`src/rtl/clock_pkg.sv`:
```
// Shared clock-core types: alarm sequencer states, speaker-select codes and time limits.
package clock_pkg;

  typedef enum logic [1:0] {
    IDLE   = 2'd0,
    RING   = 2'd1,
    SNOOZE = 2'd2,
    DONE   = 2'd3
  } alarm_state_t;

  localparam logic [1:0] SPK_OFF   = 2'b00;
  localparam logic [1:0] SPK_CHIME = 2'b01;
  localparam logic [1:0] SPK_ALARM = 2'b10;

  localparam logic [5:0] MAX_HOUR = 6'd23;
  localparam logic [5:0] MAX_MIN  = 6'd59;

endpackage

```
`src/rtl/second_tick.sv`:
```
// Registers the seconds value and flags a tick on any cycle where it differs from last cycle.
// Reset loads the live value so the first cycle out of reset never ticks.
module second_tick (
  input  logic       clk,
  input  logic       rst,
  input  logic [5:0] second,
  output logic       tick
);

  logic [5:0] second_q;

  always_ff @(posedge clk) begin
    if (rst) begin
      second_q <= second;
    end else begin
      second_q <= second;
    end
  end

  assign tick = (second != second_q);

endmodule

```
`src/rtl/alarm_scheduler.sv`:
```
// Alarm sequencer (IDLE/RING/SNOOZE/DONE) plus hourly chime, arbitrating one speaker; alarm wins.
// SNOOZE_LIMIT_EN caps snoozes per alarm event at MAX_SNOOZE (extra snooze acts as stop).
module alarm_scheduler
  import clock_pkg::*;
#(
  parameter int RING_SECONDS   = 60,
  parameter int SNOOZE_MINUTES = 5,
  parameter int CHIME_SECONDS  = 3,
  parameter int MAX_SNOOZE     = 3
) (
  input  logic       clk,
  input  logic       rst,
  input  logic       alarm_on,
  input  logic       sound_on,
  input  logic [5:0] al_hour,
  input  logic [5:0] al_minute,
  input  logic [5:0] hour,
  input  logic [5:0] minute,
  input  logic [5:0] second,
  input  logic       stop,
  input  logic       snooze,
  output logic [1:0] spk_sel,
  output logic       ringing,
  output logic       snoozing
);

  localparam int RW = $clog2(RING_SECONDS + 1);
  localparam int SW = $clog2(SNOOZE_MINUTES * 60 + 1);
  localparam int CW = $clog2(CHIME_SECONDS + 1);
  localparam logic [RW-1:0] RING_MAX   = RW'(RING_SECONDS);
  localparam logic [SW-1:0] SNZ_LOAD   = SW'(SNOOZE_MINUTES * 60);
  localparam logic [CW-1:0] CHIME_LOAD = CW'(CHIME_SECONDS);

  logic          tick;
  alarm_state_t  state, state_nx;
  logic [RW-1:0] ring_cnt, ring_cnt_nx;
  logic [SW-1:0] snz_cnt, snz_cnt_nx;
  logic [CW-1:0] chime_cnt, chime_cnt_nx;
  logic [1:0]    spk_nx;
  logic          alarm_match, chime_match, snooze_ok;

  second_tick u_second_tick (
    .clk    (clk),
    .rst    (rst),
    .second (second),
    .tick   (tick)
  );

`ifdef SNOOZE_LIMIT_EN
  localparam int UW = $clog2(MAX_SNOOZE + 1);
  localparam logic [UW-1:0] USED_MAX = UW'(MAX_SNOOZE);
  logic [UW-1:0] snz_used, snz_used_nx;

  assign snooze_ok = (snz_used != USED_MAX);

  always_ff @(posedge clk) begin
    if (rst) snz_used <= '0;
    else     snz_used <= snz_used_nx;
  end
`else
  assign snooze_ok = 1'b1;
`endif

  // Out-of-range alarm settings are excluded explicitly so they can never match.
  assign alarm_match = tick && alarm_on && (al_hour <= MAX_HOUR) && (al_minute <= MAX_MIN) &&
                       (hour == al_hour) && (minute == al_minute) && (second == 6'd0);
  assign chime_match = tick && sound_on && (minute == 6'd0) && (second == 6'd0);

  always_comb begin
    state_nx    = state;
    ring_cnt_nx = ring_cnt;
    snz_cnt_nx  = snz_cnt;
`ifdef SNOOZE_LIMIT_EN
    snz_used_nx = snz_used;
`endif
    case (state)
      IDLE: begin
        if (alarm_match) begin
          state_nx    = RING;
          ring_cnt_nx = '0;
`ifdef SNOOZE_LIMIT_EN
          snz_used_nx = '0;
`endif
        end
      end
      RING: begin
        if (stop || (snooze && !snooze_ok)) begin
          state_nx = DONE;
        end else if (snooze) begin
          state_nx   = SNOOZE;
          snz_cnt_nx = SNZ_LOAD;
`ifdef SNOOZE_LIMIT_EN
          snz_used_nx = snz_used + 1'b1;
`endif
        end else if (tick) begin
          if (ring_cnt != RING_MAX) ring_cnt_nx = ring_cnt + 1'b1;
          if (ring_cnt_nx == RING_MAX) state_nx = DONE;
        end
      end
      SNOOZE: begin
        if (stop) begin
          state_nx = DONE;
        end else if (tick) begin
          if (snz_cnt != '0) snz_cnt_nx = snz_cnt - 1'b1;
          if (snz_cnt_nx == '0) begin
            state_nx    = RING;
            ring_cnt_nx = '0;
          end
        end
      end
      default: begin
        // Waiting out the alarm minute prevents an immediate re-trigger.
        if (tick && (minute != al_minute)) state_nx = IDLE;
      end
    endcase
    if (!alarm_on) begin
      state_nx    = IDLE;
      ring_cnt_nx = '0;
      snz_cnt_nx  = '0;
    end
  end

  always_comb begin
    chime_cnt_nx = chime_cnt;
    if (chime_match)                   chime_cnt_nx = CHIME_LOAD;
    else if (tick && chime_cnt != '0)  chime_cnt_nx = chime_cnt - 1'b1;
    // The alarm owns the speaker: a chime is cut or dropped, never queued.
    if (!sound_on || state_nx == RING) chime_cnt_nx = '0;

    if (state_nx == RING)        spk_nx = SPK_ALARM;
    else if (chime_cnt_nx != '0) spk_nx = SPK_CHIME;
    else                         spk_nx = SPK_OFF;
  end

  always_ff @(posedge clk) begin
    if (rst) begin
      state     <= IDLE;
      ring_cnt  <= '0;
      snz_cnt   <= '0;
      chime_cnt <= '0;
      spk_sel   <= SPK_OFF;
    end else begin
      state     <= state_nx;
      ring_cnt  <= ring_cnt_nx;
      snz_cnt   <= snz_cnt_nx;
      chime_cnt <= chime_cnt_nx;
      spk_sel   <= spk_nx;
    end
  end

  assign ringing  = (state == RING);
  assign snoozing = (state == SNOOZE);

endmodule

```
`config.mk`:
```
export PLATFORM = ihp-sg13g2
export DESIGN_NAME = alarm_scheduler
export DESIGN_NICKNAME = d
export VERILOG_FILES = /design/src/rtl/clock_pkg.sv /design/src/rtl/second_tick.sv /design/src/rtl/alarm_scheduler.sv
export SDC_FILE = /design/constraint.sdc
export NUM_CORES = 1
export LEC_CHECK = 0
export CAP_MARGIN = 10
export CORE_MARGIN = 20
export CORE_UTILIZATION = 45
export CTS_CLUSTER_SIZE = 8
export DETAILED_ROUTE_END_ITERATION = 8
export DONT_BUFFER_PORTS = 1
export PLACE_DENSITY = 0.7
export SETUP_SLACK_MARGIN = 0.3
export SLEW_MARGIN = 10
export SYNTH_ARGS = -nofsm -noshare
export SYNTH_HDL_FRONTEND = slang
export SYNTH_SLANG_ARGS = --single-unit
```
`constraint.sdc`:
```
create_clock -name clk -period 1.15 [get_ports clk]
set_input_delay 0.115 -clock clk [delete_from_list [all_inputs] [get_ports clk]]
set_output_delay 0.115 -clock clk [all_outputs]
set_load 0.05 [all_outputs]
```
# Yosys cells after proc, flatten, opt, wreduce, memory -nomap -nowiden
# Index checks and enable logic that the tools add are counted.
# classes
magnitude_cmp,2
n_reduce_logical,26
n_mux,38
n_addsub,3
n_eq_ne,17
bitwise_logic,1
# op_table
cell,n
$mux W6,12
$mux W9,8
$mux W2,14
$pmux W6 S3,1
$pmux W9 S2,1
$eq A6 B6 Y1,2
$logic_not A6 Y1,2
$ne A6 B6 Y1,2
$logic_and A1 B1 Y1,11
$ne A2 B2 Y1 const B,5
$logic_not A9 Y1,1
$reduce_bool A9 Y1,1
$sub A9 B1 Y9 const B,1
$reduce_and A8 Y1,1
$add A6 B1 Y6 const B,1
$eq A6 B6 Y1 const B,1
$le A6 B5 Y1 const B,1
$le A6 B6 Y1 const B,1
$ne A2 B1 Y1 const B,3
$ne A6 B6 Y1 const B,1
$pmux W2 S3,1
$reduce_bool A2 Y1,3
$reduce_and A5 Y1,1
$eq A2 B1 Y1 const B,2
9 further kinds,10
# word_totals
ff_bits,27
out_inout_bits,4
wordCells,94
input_bits,36

# Longest topological paths before layout
# Gate-level depths: netlist of run 1.
# logic_depth
word_depth,19
depth_mapped,7
mapped_depth_nobuf,7

# By module
# Synthesis of run 1 repeated with hierarchy kept, for this count alone.
# hier_totals
cells_unflattened,209
area_unflattened_um2,3158.8
# modules_own_cells
module,instances,area_each_um2,seq_area_each_um2,cells_each
alarm_scheduler,1,2750.6,1028.8,194
second_tick,1,408.2,293.9,15

# Worst setup path before layout of run 1
# OpenSTA, ideal clock, no wires.
# synth_timing
kind,flip-flop to flip-flop
startpoint,register state[0]
endpoint,register ring_cnt[0]
arrival_time_ns,1.083
setup_ns,0.125
t_required_ns,1.025
stages_incl_launch_ff,8
path_buffers,0
synth_period_minus_slack_ns,1.208
path_slack_ns,-0.058
cell_sequence,dfrbpq_1 > nand2b_1 > inv_1 > and4_1 > a21o_1 > a22oi_1 > o21ai_1 > a21oi_1
# synth_between
elab_chain_len,3
word_cells_on_any_way,13
classes_between,9 x eq/ne; 1 x mux; 3 x reduce/logical
# synth_lines
element,line,source
"start, declared",alarm_scheduler.sv:35,"alarm_state_t state, state_nx;"
"start signal, assigned",alarm_scheduler.sv:143,state <= state_nx;
$eq A2 B2 Y1 (*),n/a,
net snoozing,alarm_scheduler.sv:24,output logic snoozing
"$ne A2 B1 Y1 (no source line), or another cell as far along",n/a,
$reduce_and A8 Y1 (no source line),n/a,
"end signal, assigned",alarm_scheduler.sv:144,ring_cnt <= ring_cnt_nx;
"end, declared",alarm_scheduler.sv:36,"logic [RW-1:0] ring_cnt, ring_cnt_nx;"
# The timed path passes the listed nets; every way through them passes the cells marked *.
# A chain may end at the register's enable or synchronous reset.

# Final worst setup path of run 1
# layout_timing
startpoint,register u_second_tick.second_q[2]
endpoint,register chime_cnt[0]
# layout_between
elab_chain_len,13
word_cells_on_any_way,26
classes_between,2 x eq/ne; 12 x mux; 12 x reduce/logical
# layout_lines
element,line,source
"start, declared",second_tick.sv:10,logic [5:0] second_q;
"start signal, assigned",second_tick.sv:14,second_q <= second;
"start signal, assigned",second_tick.sv:16,second_q <= second;
$ne A6 B6 Y1 (*),second_tick.sv:20,assign tick = (second != second_q);
$logic_and A1 B1 Y1 (4 in a row),alarm_scheduler.sv:65,assign alarm_match = tick && alarm_on && (al_hour <= MAX_HOUR) && (al_minute <= MAX_MIN) &&
$logic_and A1 B1 Y1 (2 in a row),alarm_scheduler.sv:66,(hour == al_hour) && (minute == al_minute) && (second == 6'd0);
$mux W2,alarm_scheduler.sv:78,if (alarm_match) begin
$pmux W2 S3,alarm_scheduler.sv:76,case (state)
$mux W2,alarm_scheduler.sv:116,if (!alarm_on) begin
$eq A2 B1 Y1,alarm_scheduler.sv:128,if (!sound_on || state_nx == RING) chime_cnt_nx = '0;
$logic_or A1 B1 Y1,alarm_scheduler.sv:128,
$mux W2 (*),alarm_scheduler.sv:128,
"end signal, assigned",alarm_scheduler.sv:146,chime_cnt <= chime_cnt_nx;
"end, declared",alarm_scheduler.sv:38,"logic [CW-1:0] chime_cnt, chime_cnt_nx;"
# Every way passes the cells marked *; elsewhere a longest branch is shown, timed or not.

==> results of run 1 <==
==> worst max-delay path, stage by stage (launching register included) <==
cell and delay, ps:
dfrbpq_1 190, xnor2_1 90, nand4_1 150, buf_4 120, or2_1 120, a221oi_1 190
and2_2 200, a221oi_1 100
==> report_power, final <==
| group | internal [mW] | switching, mW |
|---|---|---|
| clock | 0.183 | 0.201 |
| sequential | 1.27 | 0.00225 |
| combinational | 0.0450 | 0.0470 |
==> stage by stage <==
stage	hold slack [ps]	instances	total power, mW	setup WS [ps]	instance area (um2)
after floorplan	147	225	1.35	20.9	3220
after global placement	148	268	1.36	-57.9	3550
after global routing	65.2	287	1.81	-211	4040
after detailed placement	148	268	1.36	-89.0	3550
final	69.7	287	1.75	-129	4040
after CTS	67.5	285	1.76	-90.5	3930
==> flip-flops by register name, summed over array words and instances, names as in the netlist <==
| register | flops |
|---|---|
| chime_cnt | 2 |
| ring_cnt | 6 |
| snz_cnt | 9 |
| spk_sel | 2 |
| state | 2 |
| u_second_tick.second_q | 6 |
==> cell families after synthesis <==
logic type | count (synthesis) | share of synthesized area [%]
mux | 1 | 0.604
other cells | 1 | 0.242
flops | 27 | 44.1
compound gates | 47 | 16.1
simple gates | 89 | 27.4
buf+inv | 18 | 3.93
xor+xnor | 16 | 7.73
==> layout by cell type, fill, tap and decap left out, types with 2 or more instances in the layout <==
master / count
dfrbpq_1: 25
nor4_1: 4
nand3b_1: 4
tiehi: 27
and2_2: 3
nor3_2: 4
and4_1: 2
a221oi_1: 7
buf_4: 9
buf_2: 5
or2_1: 2
inv_1: 12
nand2b_1: 6
nor2_2: 2
buf_16: 3
dfrbpq_2: 2
nor2b_1: 4
nand4_1: 5
or3_1: 3
nand3_1: 8
nand2_1: 14
nor4_2: 2
buf_1: 39
nor3_1: 4
a21oi_2: 3
and2_1: 6
buf_8: 4
a21oi_1: 13
dlygate4sd3_1: 6
nor2_1: 12
o21ai_1: 18
xnor2_1: 16
a22oi_1: 5
==> layer usage <==
metal	wire, um	vias to the layer above	global-route usage [%]
Metal4	269	0	0
Metal5	0	-	0
Metal2	3420	739	16.6
Metal3	2700	53	9.56
Metal1	-	876	-
==> area by class of cell <==
cell class | instances | area share [%]
Sequential cell | 27 | 32.8
Inverter | 13 | 2.20
Clock inverter | 1 | 0.135
Tie cell | 27 | 4.85
Timing Repair Buffer | 59 | 17.3
Multi-Input combinational cell | 153 | 40.5
Clock buffer | 7 | 2.16
==> what timing repair did <==
action	CTS	global route
resized for setup	21	12
endpoints found under the setup margin	23	23
hold endpoints to repair	6	0
hold buffers	6	0
pin swaps	10	13
setup buffers	3	2
==> final timing paths <==
kind	start	to	slack (ps)	cells after the start
worst max register to register	u_second_tick.second_q[2]	chime_cnt[0]	-130	7
worst max-delay path	u_second_tick.second_q[2]	chime_cnt[0]	-130	7
worst min register to register	snz_cnt[7]	snz_cnt[7]	330	2
worst min-delay path	sound_on	spk_sel[0]	70	2
==> metrics.csv, run 1 <==
stage,metric,value,unit
pwr,p_leak,154,nW
floorplan,dieWidth,122,um
sta,drv_fanout,0,
detailed_routing,wl_per_cell,22.3,um
worst_setup_path,critPathKind,reg2reg,
synth,synth_ff_type,dfrbpq_1,
floorplan,ios,40,
sta,setup_viol,21,
synth,synth_area_leader_cell,dfrbpq_1,
floorplan,tap_cells,0,
sta,worst_slew_pin_slew,239,ps
floorplan,row_count,20,
synth,synth_commonest_cells,"dfrbpq_1, o21ai_1, xnor2_1",
synth,seq_area_frac_synth,44.1,%
detailed_routing,drt_iter0_markers,112,
place,portBuffers,0,
hold_path,worstHoldPathType,in2reg,
worst_setup_path,cp.required,1210,ps
floorplan,start_util,49.0,%
place,place_congestion,0.547,
final_layout,fillers,306,
sta,period_needed,1280,ps
synth,syn-cell-area,3000,um2
synth,synthCells,199,
detailed_routing,routed_wl,6.39,mm
final_layout,drive_gt1_share,14.3,%
sta,setup_tns,-1230,ps
synth,synth_cell_types,30,
worst_setup_path,cp-start-kind,flop,
final_layout,num_antenna_cells,0,
clock_tree,clockBufferDepth,2,
detailed_routing,vias,1668,
floorplan,die_area,14800,um2
global_route,grt_pass1_wl,10.2,mm
status,status,"complete, but fails checks",
global_route,antenna_found_initial,0,
worst_setup_path,end_kind,flop,
detailed_routing,detail_route.vias_per_cell,5.81,
global_route,overflow,0,
detailed_routing,drt_first_pass_iters,4,
sta,grt_setup_unrepaired,yes,
clock_tree,htree_levels,2,
place,place_hpwl,5.10,mm
sta,max_freq,0.782,GHz
sta,finalWorstSetupSlack,-129,ps
sta,period_share,111,%
final_layout,nets,322,
synth,synth_top_area_share,44.1,%
clock_tree,clock_latency,200,ps
synth,synth.area.top_cells,"dfrbpq_1, xnor2_1, o21ai_1",
worst_setup_path,critPathArrivalTime,1340,ps
synth,yosysMostFrequentCell,dfrbpq_1,
clock_tree,root_buffer,buf_4,
synth,synth_seq_cells,27,
final_layout,syn2layout_area_growth,34.6,%
final_layout,multiInputGateArea,1640,um2
global_route,grt_use_total,6.32,%
worst_setup_path,worst-path-max-fanout,4,
detailed_routing,postRouteAntennaNets,0,
synth,ys_warn_count,1,
detailed_routing,drc_errors,0,
pwr,powerDensity,432,nW/um2
clock_tree,cts_tree,built,
global_route,first_global_vias,1706,
pwr,peakVddDrop,4.15,mV
sta,fin_skew,7.49,ps
clock_tree,cts_sinks,27,
global_route,grt_start_max_net_pins,9,
synth,synth.avg_cell_area,15.1,um2
final_layout,register_area,1330,um2
final_layout,fin_util,65.9,%
sta,maxSlewViolCount,0,
flow_run,maxCapViolCount,0,
clock_tree,cts_inserted_buffers,5,
clock_tree,clk_pin_slew_worst_paths,50,ps
status,failed_checks,negative setup slack,
floorplan,core_area,6130,um2
sta,maxSlewHeadroom,90.5,%
floorplan,die_height,122,um
sta,hold_viol,0,
(Power assumes the default switching activity.)
==> run 2: changes to the inputs <==
--- a/config.mk
+++ b/config.mk
@@ -17,3 +17,4 @@
 export SYNTH_ARGS = -nofsm -noshare
 export SYNTH_HDL_FRONTEND = slang
+export SYNTH_HIERARCHICAL = 1
 export SYNTH_SLANG_ARGS = --single-unit
==> constraint.sdc (replaced) <==
create_clock -name clk -period 1.15 [get_ports clk]
set_input_delay 0.115 -clock clk [delete_from_list [all_inputs] [get_ports clk]]
set_output_delay 0.115 -clock clk [all_outputs]
set_load 0.01 [all_outputs]
==> run 2 against run 1 <==
  * The run still ends with negative setup slack unresolved
  * Register-to-register slack got worse by 130 ps
  * Critical endpoint is now ring_cnt[1]
  * Largest power group unchanged
  * Sequential cell count is the same
  * Global-route usage is essentially flat
  * Synthesized area increased by 5.2%
==> metrics.csv, run 2 <==
stage,metric,value,unit
final_layout,drive_gt1_share,16.3,%
clock_tree,clock_latency,200,ps
pwr,powerDensity,430,nW/um2
detailed_routing,detail_route.vias_per_cell,5.85,
clock_tree,cts_inserted_buffers,5,
floorplan,ios,40,
worst_setup_path,cp.required,1220,ps
synth,seq_area_frac_synth,41.9,%
final_layout,final_common_cell,buf_1,
detailed_routing,metal4WireLength,247,um
hold_path,hold_depth,2,
status,failed_checks,negative setup slack,
final_layout,nets,332,
place,place_hpwl,5.37,mm
sta,setup_tns,-4860,ps
detailed_routing,wl_per_cell,23.1,um
worst_setup_path,cp-start-kind,flop,
sta,maxSlewViolCount,0,
place,placed_cell_area,3620,um2
pwr,fin_total_pwr,1.74,mW
global_route,overflow,0,
floorplan,dieWidth,124,um
pwr,clockPowerShare,20.8,%
flow_run,maxCapViolCount,0,
synth,synthCells,209,
worst_setup_path,regToRegSetupSlack,-260,ps
synth,synth_area_leader_cell,dfrbpq_1,
hold_path,holdPathEnd,ring_cnt[3],
final_layout,syn2layout_area_growth,28.0,%
clock_tree,clockBufferDepth,2,
pwr,switchingPower,255,uW
detailed_routing,routed_wl,6.82,mm
detailed_routing,drt_first_pass_iters,4,
final_layout,largest_reg_flops,9,
clock_tree,clk_pin_slew_worst_paths,50,ps
floorplan,row_count,21,
worst_setup_path,timing.rr.start,u_second_tick/second_q[3],
pwr,pwr-share-comb,6.1,%
worst_setup_path,end_kind,flop,
status,status,"complete, but fails checks",
synth,synth_seq_cells,27,
global_route,antenna_found_initial,0,
detailed_routing,drc_errors,0,
detailed_routing,drt-metal2-wl,3.62,mm
detailed_routing,drt_iter0_markers,87,
synth,synth.avg_cell_area,15.1,um2
pwr,seqPwrFrac,73.1,%
synth,syn-cell-area,3160,um2
sta,period_needed,1410,ps
final_layout,fin_util,61.0,%
sta,fin_skew,3.25,ps
worst_setup_path,critPathArrivalTime,1480,ps
worst_setup_path,critPathKind,reg2reg,
final_layout,final_cell_mix,"buf_1, tiehi, dfrbpq_1",
clock_tree,cts_tree,built,
detailed_routing,maxUsedRoutingLayer,Metal4,
detailed_routing,route.metal3.wl,2.96,mm
synth,synth_cell_types,30,
place,portBuffers,0,
synth,synth_ff_type,dfrbpq_1,
global_route,first_global_vias,1747,
place,place_congestion,0.595,
hold_path,worstHoldStart,alarm_on,
global_route,grt_start_max_net_pins,8,
floorplan,start_util,47.6,%
sta,hold_viol,0,
sta,period_share,123,%
pwr,power.internal,1.48,mW
sta,worst_slew_pin_slew,259,ps
detailed_routing,vias,1725,
pwr,p_leak,176,nW
floorplan,die_area,15300,um2
global_route,grt_use_total,6.30,%
sta,setup_viol,21,
place,preCtsSetupSlack,-266,ps
sta,maxSlewHeadroom,89.7,%
worst_setup_path,regToRegEndpoint,ring_cnt[1],
final_layout,biggestRegsByFlops,"snz_cnt (9), ring_cnt (6), u_second_tick/second_q (6)",
final_layout,finish.instance_area,4040,um2
clock_tree,root_buffer,buf_4,
worst_setup_path,worst-path-max-fanout,4,
synth,ys_warn_count,4,
final_layout,stdcell_count,295,
sta,max_freq,0.709,GHz
sta,finalWorstSetupSlack,-260,ps
place,dp.cells,270,
floorplan,core_area,6630,um2
clock_tree,cts_sinks,27,
global_route,grt_pass1_wl,10.9,mm
detailed_routing,postRouteAntennaNets,0,
synth,synth_top_area_share,41.9,%
sta,hold-worst-slack,40.6,ps
final_layout,num_antenna_cells,0,
clock_tree,htree_levels,2,
floorplan,die_height,124,um
synth,synth_commonest_cells,"dfrbpq_1, nor2_1, a21oi_1",
floorplan,tap_cells,0,
hold_path,worstHoldPathType,in2reg,
pwr,peakVddDrop,4.57,mV
sta,grt_setup_unrepaired,yes,
final_layout,top_register,snz_cnt,
sta,drv_fanout,0,
synth,yosysMostFrequentCell,dfrbpq_1,
synth,synth.area.top_cells,"dfrbpq_1, a21oi_1, nor2_1",
pwr,switching_share,14.7,%
worst_setup_path,r2r_cells,11,
==> run 2: cell count changes after synthesis, moves of 4 or more <==
cell and delta:
nand3b_1 +4, xnor2_1 -10, xor2_1 +10, nor3_1 +4, nand2b_1 +7, a21oi_1 +5
nand2_1 -8, nand4_1 +4, o21ai_1 -11, nor2_1 +9
==> run 2: cells by family (layout without fill, tap and decap cells) <==
kind of cell | Yosys count | after routing | share of synthesized area (%)
muxes | 4 | 4 | 2.30
other | 2 | 27 | 0.460
AOI/OAI and AO/OA | 35 | 35 | 11.1
DFF | 27 | 27 | 41.9
and+or+nand+nor | 110 | 110 | 33.8
buffers and inverters | 15 | 76 | 3.16
xor gates and xnor gates | 16 | 16 | 7.35
==> run 2: area by class of cell <==
type | count | area (um2)
fill | 366 | 2590
timing repair buffer | 60 | 532
clock inverter | 1 | 5.44
tie | 27 | 196
clock buffer | 5 | 72.6
sequential | 27 | 1330
multi-input combinational | 165 | 1850
inverter | 10 | 58.1
==> run 2: critical path, cell delays in order (launching register included) <==
cell and delay, ps:
dfrbpq_1 180, xor2_1 100, nor4_2 150, nand3_1 120
buf_2 120, buf_1 80, nand2b_1 50, nand2_1 60
a22oi_1 180, o21ai_1 90, a21o_1 120, a21oi_1 60
==> run 2: metal layers <==
layer   vias to the layer above  GRT usage (%)
Metal1                      909              -
Metal2                      774           16.2
Metal3                       42           9.71
Metal4                        0          0.122
Metal5                        -              0
==> run 2: power groups by stage <==
stage / clock, mW / combinational (mW) / sequential [mW]
final: 0.361 / 0.106 / 1.27
after global routing: 0.411 / 0.118 / 1.27
after CTS: 0.380 / 0.0972 / 1.27
after detailed placement: 0 / 0.0822 / 1.29
after global placement: 0 / 0.0801 / 1.29
after floorplan: 0 / 0.0688 / 1.29
==> run 2: timing repair <==
item                       in CTS  in global routing
setup endpoints to repair      23                 23
hold buffers                    6                  0
pin swaps                       7                 16
hold endpoints to repair        6                  0
gates resized for setup         6                 21
setup buffers                   8                  5
==> run 2: worst max path at each step <==
stage,start,end,slack (ps),cells past startpoint
after global routing,u_second_tick/second_q[1],ring_cnt[3],-410,11
after floorplan,u_second_tick/second_q[3],chime_cnt[0],-130,9
final,u_second_tick/second_q[3],ring_cnt[1],-260,11
after global placement,u_second_tick/second_q[1],ring_cnt[3],-230,8
after detailed placement,u_second_tick/second_q[3],spk_sel[0],-270,9
after CTS,u_second_tick/second_q[3],spk_sel[0],-240,9
==> run 3: changes to the inputs <==
- PLACE_DENSITY: 0.7 -> 0.67
- clock period: 1.15 -> 1.3 ns (I/O delays scaled with it)
==> run 3 against run 2 <==
  * The run still ends with negative setup slack unresolved
  * Design area down 2.6%
  * Register-to-register slack better by 100 ps
  * Combinational power shrank 12%
  * First-iteration DRC count increased by 11%
  * Via count decreased by 3.9%
  * Non-clock buffer count down 9
  * Global-route usage down 0.48 points
  * Critical path depth decreased by 1
  * Wire length fell by 6.0%
  * Utilization decreased by 1.6 points
  * Critical endpoint is now spk_sel[0]
==> metrics.csv, run 3 (same netlist as run 2, synthesis figures left out) <==
stage,metric,value,unit
floorplan,die_area,15300,um2
detailed_routing,detail_route.vias_per_cell,5.80,
floorplan,core_area,6630,um2
global_route,antenna_found_initial,0,
clock_tree,htree_levels,2,
final_layout,top_register,snz_cnt,
detailed_routing,wl_per_cell,22.4,um
sta,grt_setup_unrepaired,yes,
detailed_routing,drt-metal2-wl,3.16,mm
sta,setup_tns,-2110,ps
worst_setup_path,crit_family,simple AND/OR/NAND/NOR gates,
floorplan,ios,40,
sta,hold-worst-slack,49.8,ps
place,place_hpwl,5.06,mm
worst_setup_path,critPathArrivalTime,1540,ps
sta,period_needed,1460,ps
floorplan,row_count,21,
detailed_routing,drt_first_pass_iters,4,
sta,setup_viol,21,
final_layout,num_antenna_cells,0,
clock_tree,cts_inserted_buffers,5,
worst_setup_path,cp_cell_sequence,"xor2_1, nor4_2, nand3_1, buf_2, buf_1, nand4_1, o21ai_1, a221oi_1, and4_2, nor3_1",
worst_setup_path,critPathKind,reg2reg,
clock_tree,clockBufferDepth,2,
sta,drv_fanout,0,
sta,fin_skew,4.53,ps
final_layout,final_cell_mix,"buf_1, tiehi, dfrbpq_1",
final_layout,register_area,1320,um2
sta,hold_viol,0,
final_layout,nets,323,
detailed_routing,drt_iter0_markers,97,
hold_path,hold_depth,2,
final_layout,syn2layout_area_growth,24.6,%
flow_run,maxCapViolCount,0,
place,place_congestion,0.598,
worst_setup_path,critPathSlowestCell,and4_2,
detailed_routing,drc_errors,0,
place,portBuffers,0,
place,preCtsSetupSlack,-207,ps
sta,maxSlewViolCount,0,
floorplan,die_height,124,um
global_route,grt_start_max_net_pins,9,
detailed_routing,routed_wl,6.41,mm
detailed_routing,vias,1658,
worst_setup_path,path_buf_inv,2,
global_route,first_global_vias,1705,
detailed_routing,postRouteAntennaNets,0,
final_layout,drive_gt1_share,14.3,%
status,failed_checks,negative setup slack,
worst_setup_path,regToRegEndpoint,spk_sel[0],
hold_path,holdPathEnd,ring_cnt[3],
worst_setup_path,r2r_cells,10,
sta,finalWorstSetupSlack,-158,ps
worst_setup_path,timing.rr.start,u_second_tick/second_q[1],
final_layout,final_common_cell,buf_1,
global_route,grt_pass1_wl,10.1,mm
worst_setup_path,regToRegSetupSlack,-160,ps
final_layout,biggestRegsByFlops,"snz_cnt (9), ring_cnt (6), u_second_tick/second_q (6)",
final_layout,stdcell_count,286,
final_layout,fillers,374,
status,status,"complete, but fails checks",
worst_setup_path,end_kind,flop,
clock_tree,cts_sinks,27,
sta,period_share,112,%
hold_path,worstHoldStart,alarm_on,
pwr,p_leak,182,nW
detailed_routing,route.metal3.wl,3.11,mm
hold_path,worstHoldPathType,in2reg,
place,dp.cells,255,
floorplan,start_util,47.6,%
clock_tree,cts_tree,built,
sta,max_freq,0.686,GHz
detailed_routing,metal4WireLength,144,um
pwr,powerDensity,392,nW/um2
global_route,grt_use_total,5.81,%
sta,maxSlewHeadroom,86.1,%
global_route,overflow,0,
floorplan,dieWidth,124,um
clock_tree,clock_latency,200,ps
sta,worst_slew_pin_slew,350,ps
final_layout,largest_reg_flops,9,
floorplan,tap_cells,0,
pwr,fin_total_pwr,1.54,mW
final_layout,multiInputGateArea,1830,um2
pwr,peakVddDrop,3.35,mV
clock_tree,root_buffer,buf_4,
worst_setup_path,cpPeakStageDelay,250,ps
worst_setup_path,cp-start-kind,flop,
worst_setup_path,cp.required,1390,ps
clock_tree,clk_pin_slew_worst_paths,50,ps
worst_setup_path,worst-path-max-fanout,5,
[run 3: per-layer routing]
metal,up-vias,global-route usage [%],part of all wire (%)
Metal1,889,-,-
Metal2,741,13.5,49
Metal3,28,10.1,48
Metal4,0,0,2.2
Metal5,-,0,0
[run 3: how the worst max path moves through the flow]
stage / from / slack, ps / to / cells after the start
after floorplan: u_second_tick/second_q[3] / 20 / chime_cnt[0] / 9
after global placement: u_second_tick/second_q[3] / -160 / chime_cnt[1] / 9
after detailed placement: u_second_tick/second_q[3] / -210 / chime_cnt[0] / 9
after CTS: u_second_tick/second_q[3] / -170 / chime_cnt[0] / 9
after global routing: u_second_tick/second_q[5] / -280 / chime_cnt[1] / 12
final: u_second_tick/second_q[1] / -160 / spk_sel[0] / 10
[run 3: per-stage QoR]
stage,area [um2],utilization (%)
after floorplan,3360,-
after global placement,3510,53.0
after detailed placement,3510,53.0
after CTS,3830,57.8
after global routing,3940,59.4
final,3940,59.4
[run 3: cell type report]
type / instances / share of cell area [%]
multi-input cells: 165 / 46.6
flip-flops and latches: 27 / 33.7
repair buffers: 51 / 11.3
tie cells: 27 / 4.98
clock buffers: 5 / 1.84
inverters: 10 / 1.43
clock inverters: 1 / 0.138
[run 3: repair_timing]
item	CTS	global route
endpoints found under the setup margin	22	22
hold buffers	6	0
pin swaps	21	18
hold endpoints to repair	6	0
resized for setup	11	9
setup buffers	11	8
[run 3: power by group]
group          internal, mW  switching [mW]
Combinational        0.0458          0.0475
Clock                 0.145           0.182
Sequential             1.12         0.00214
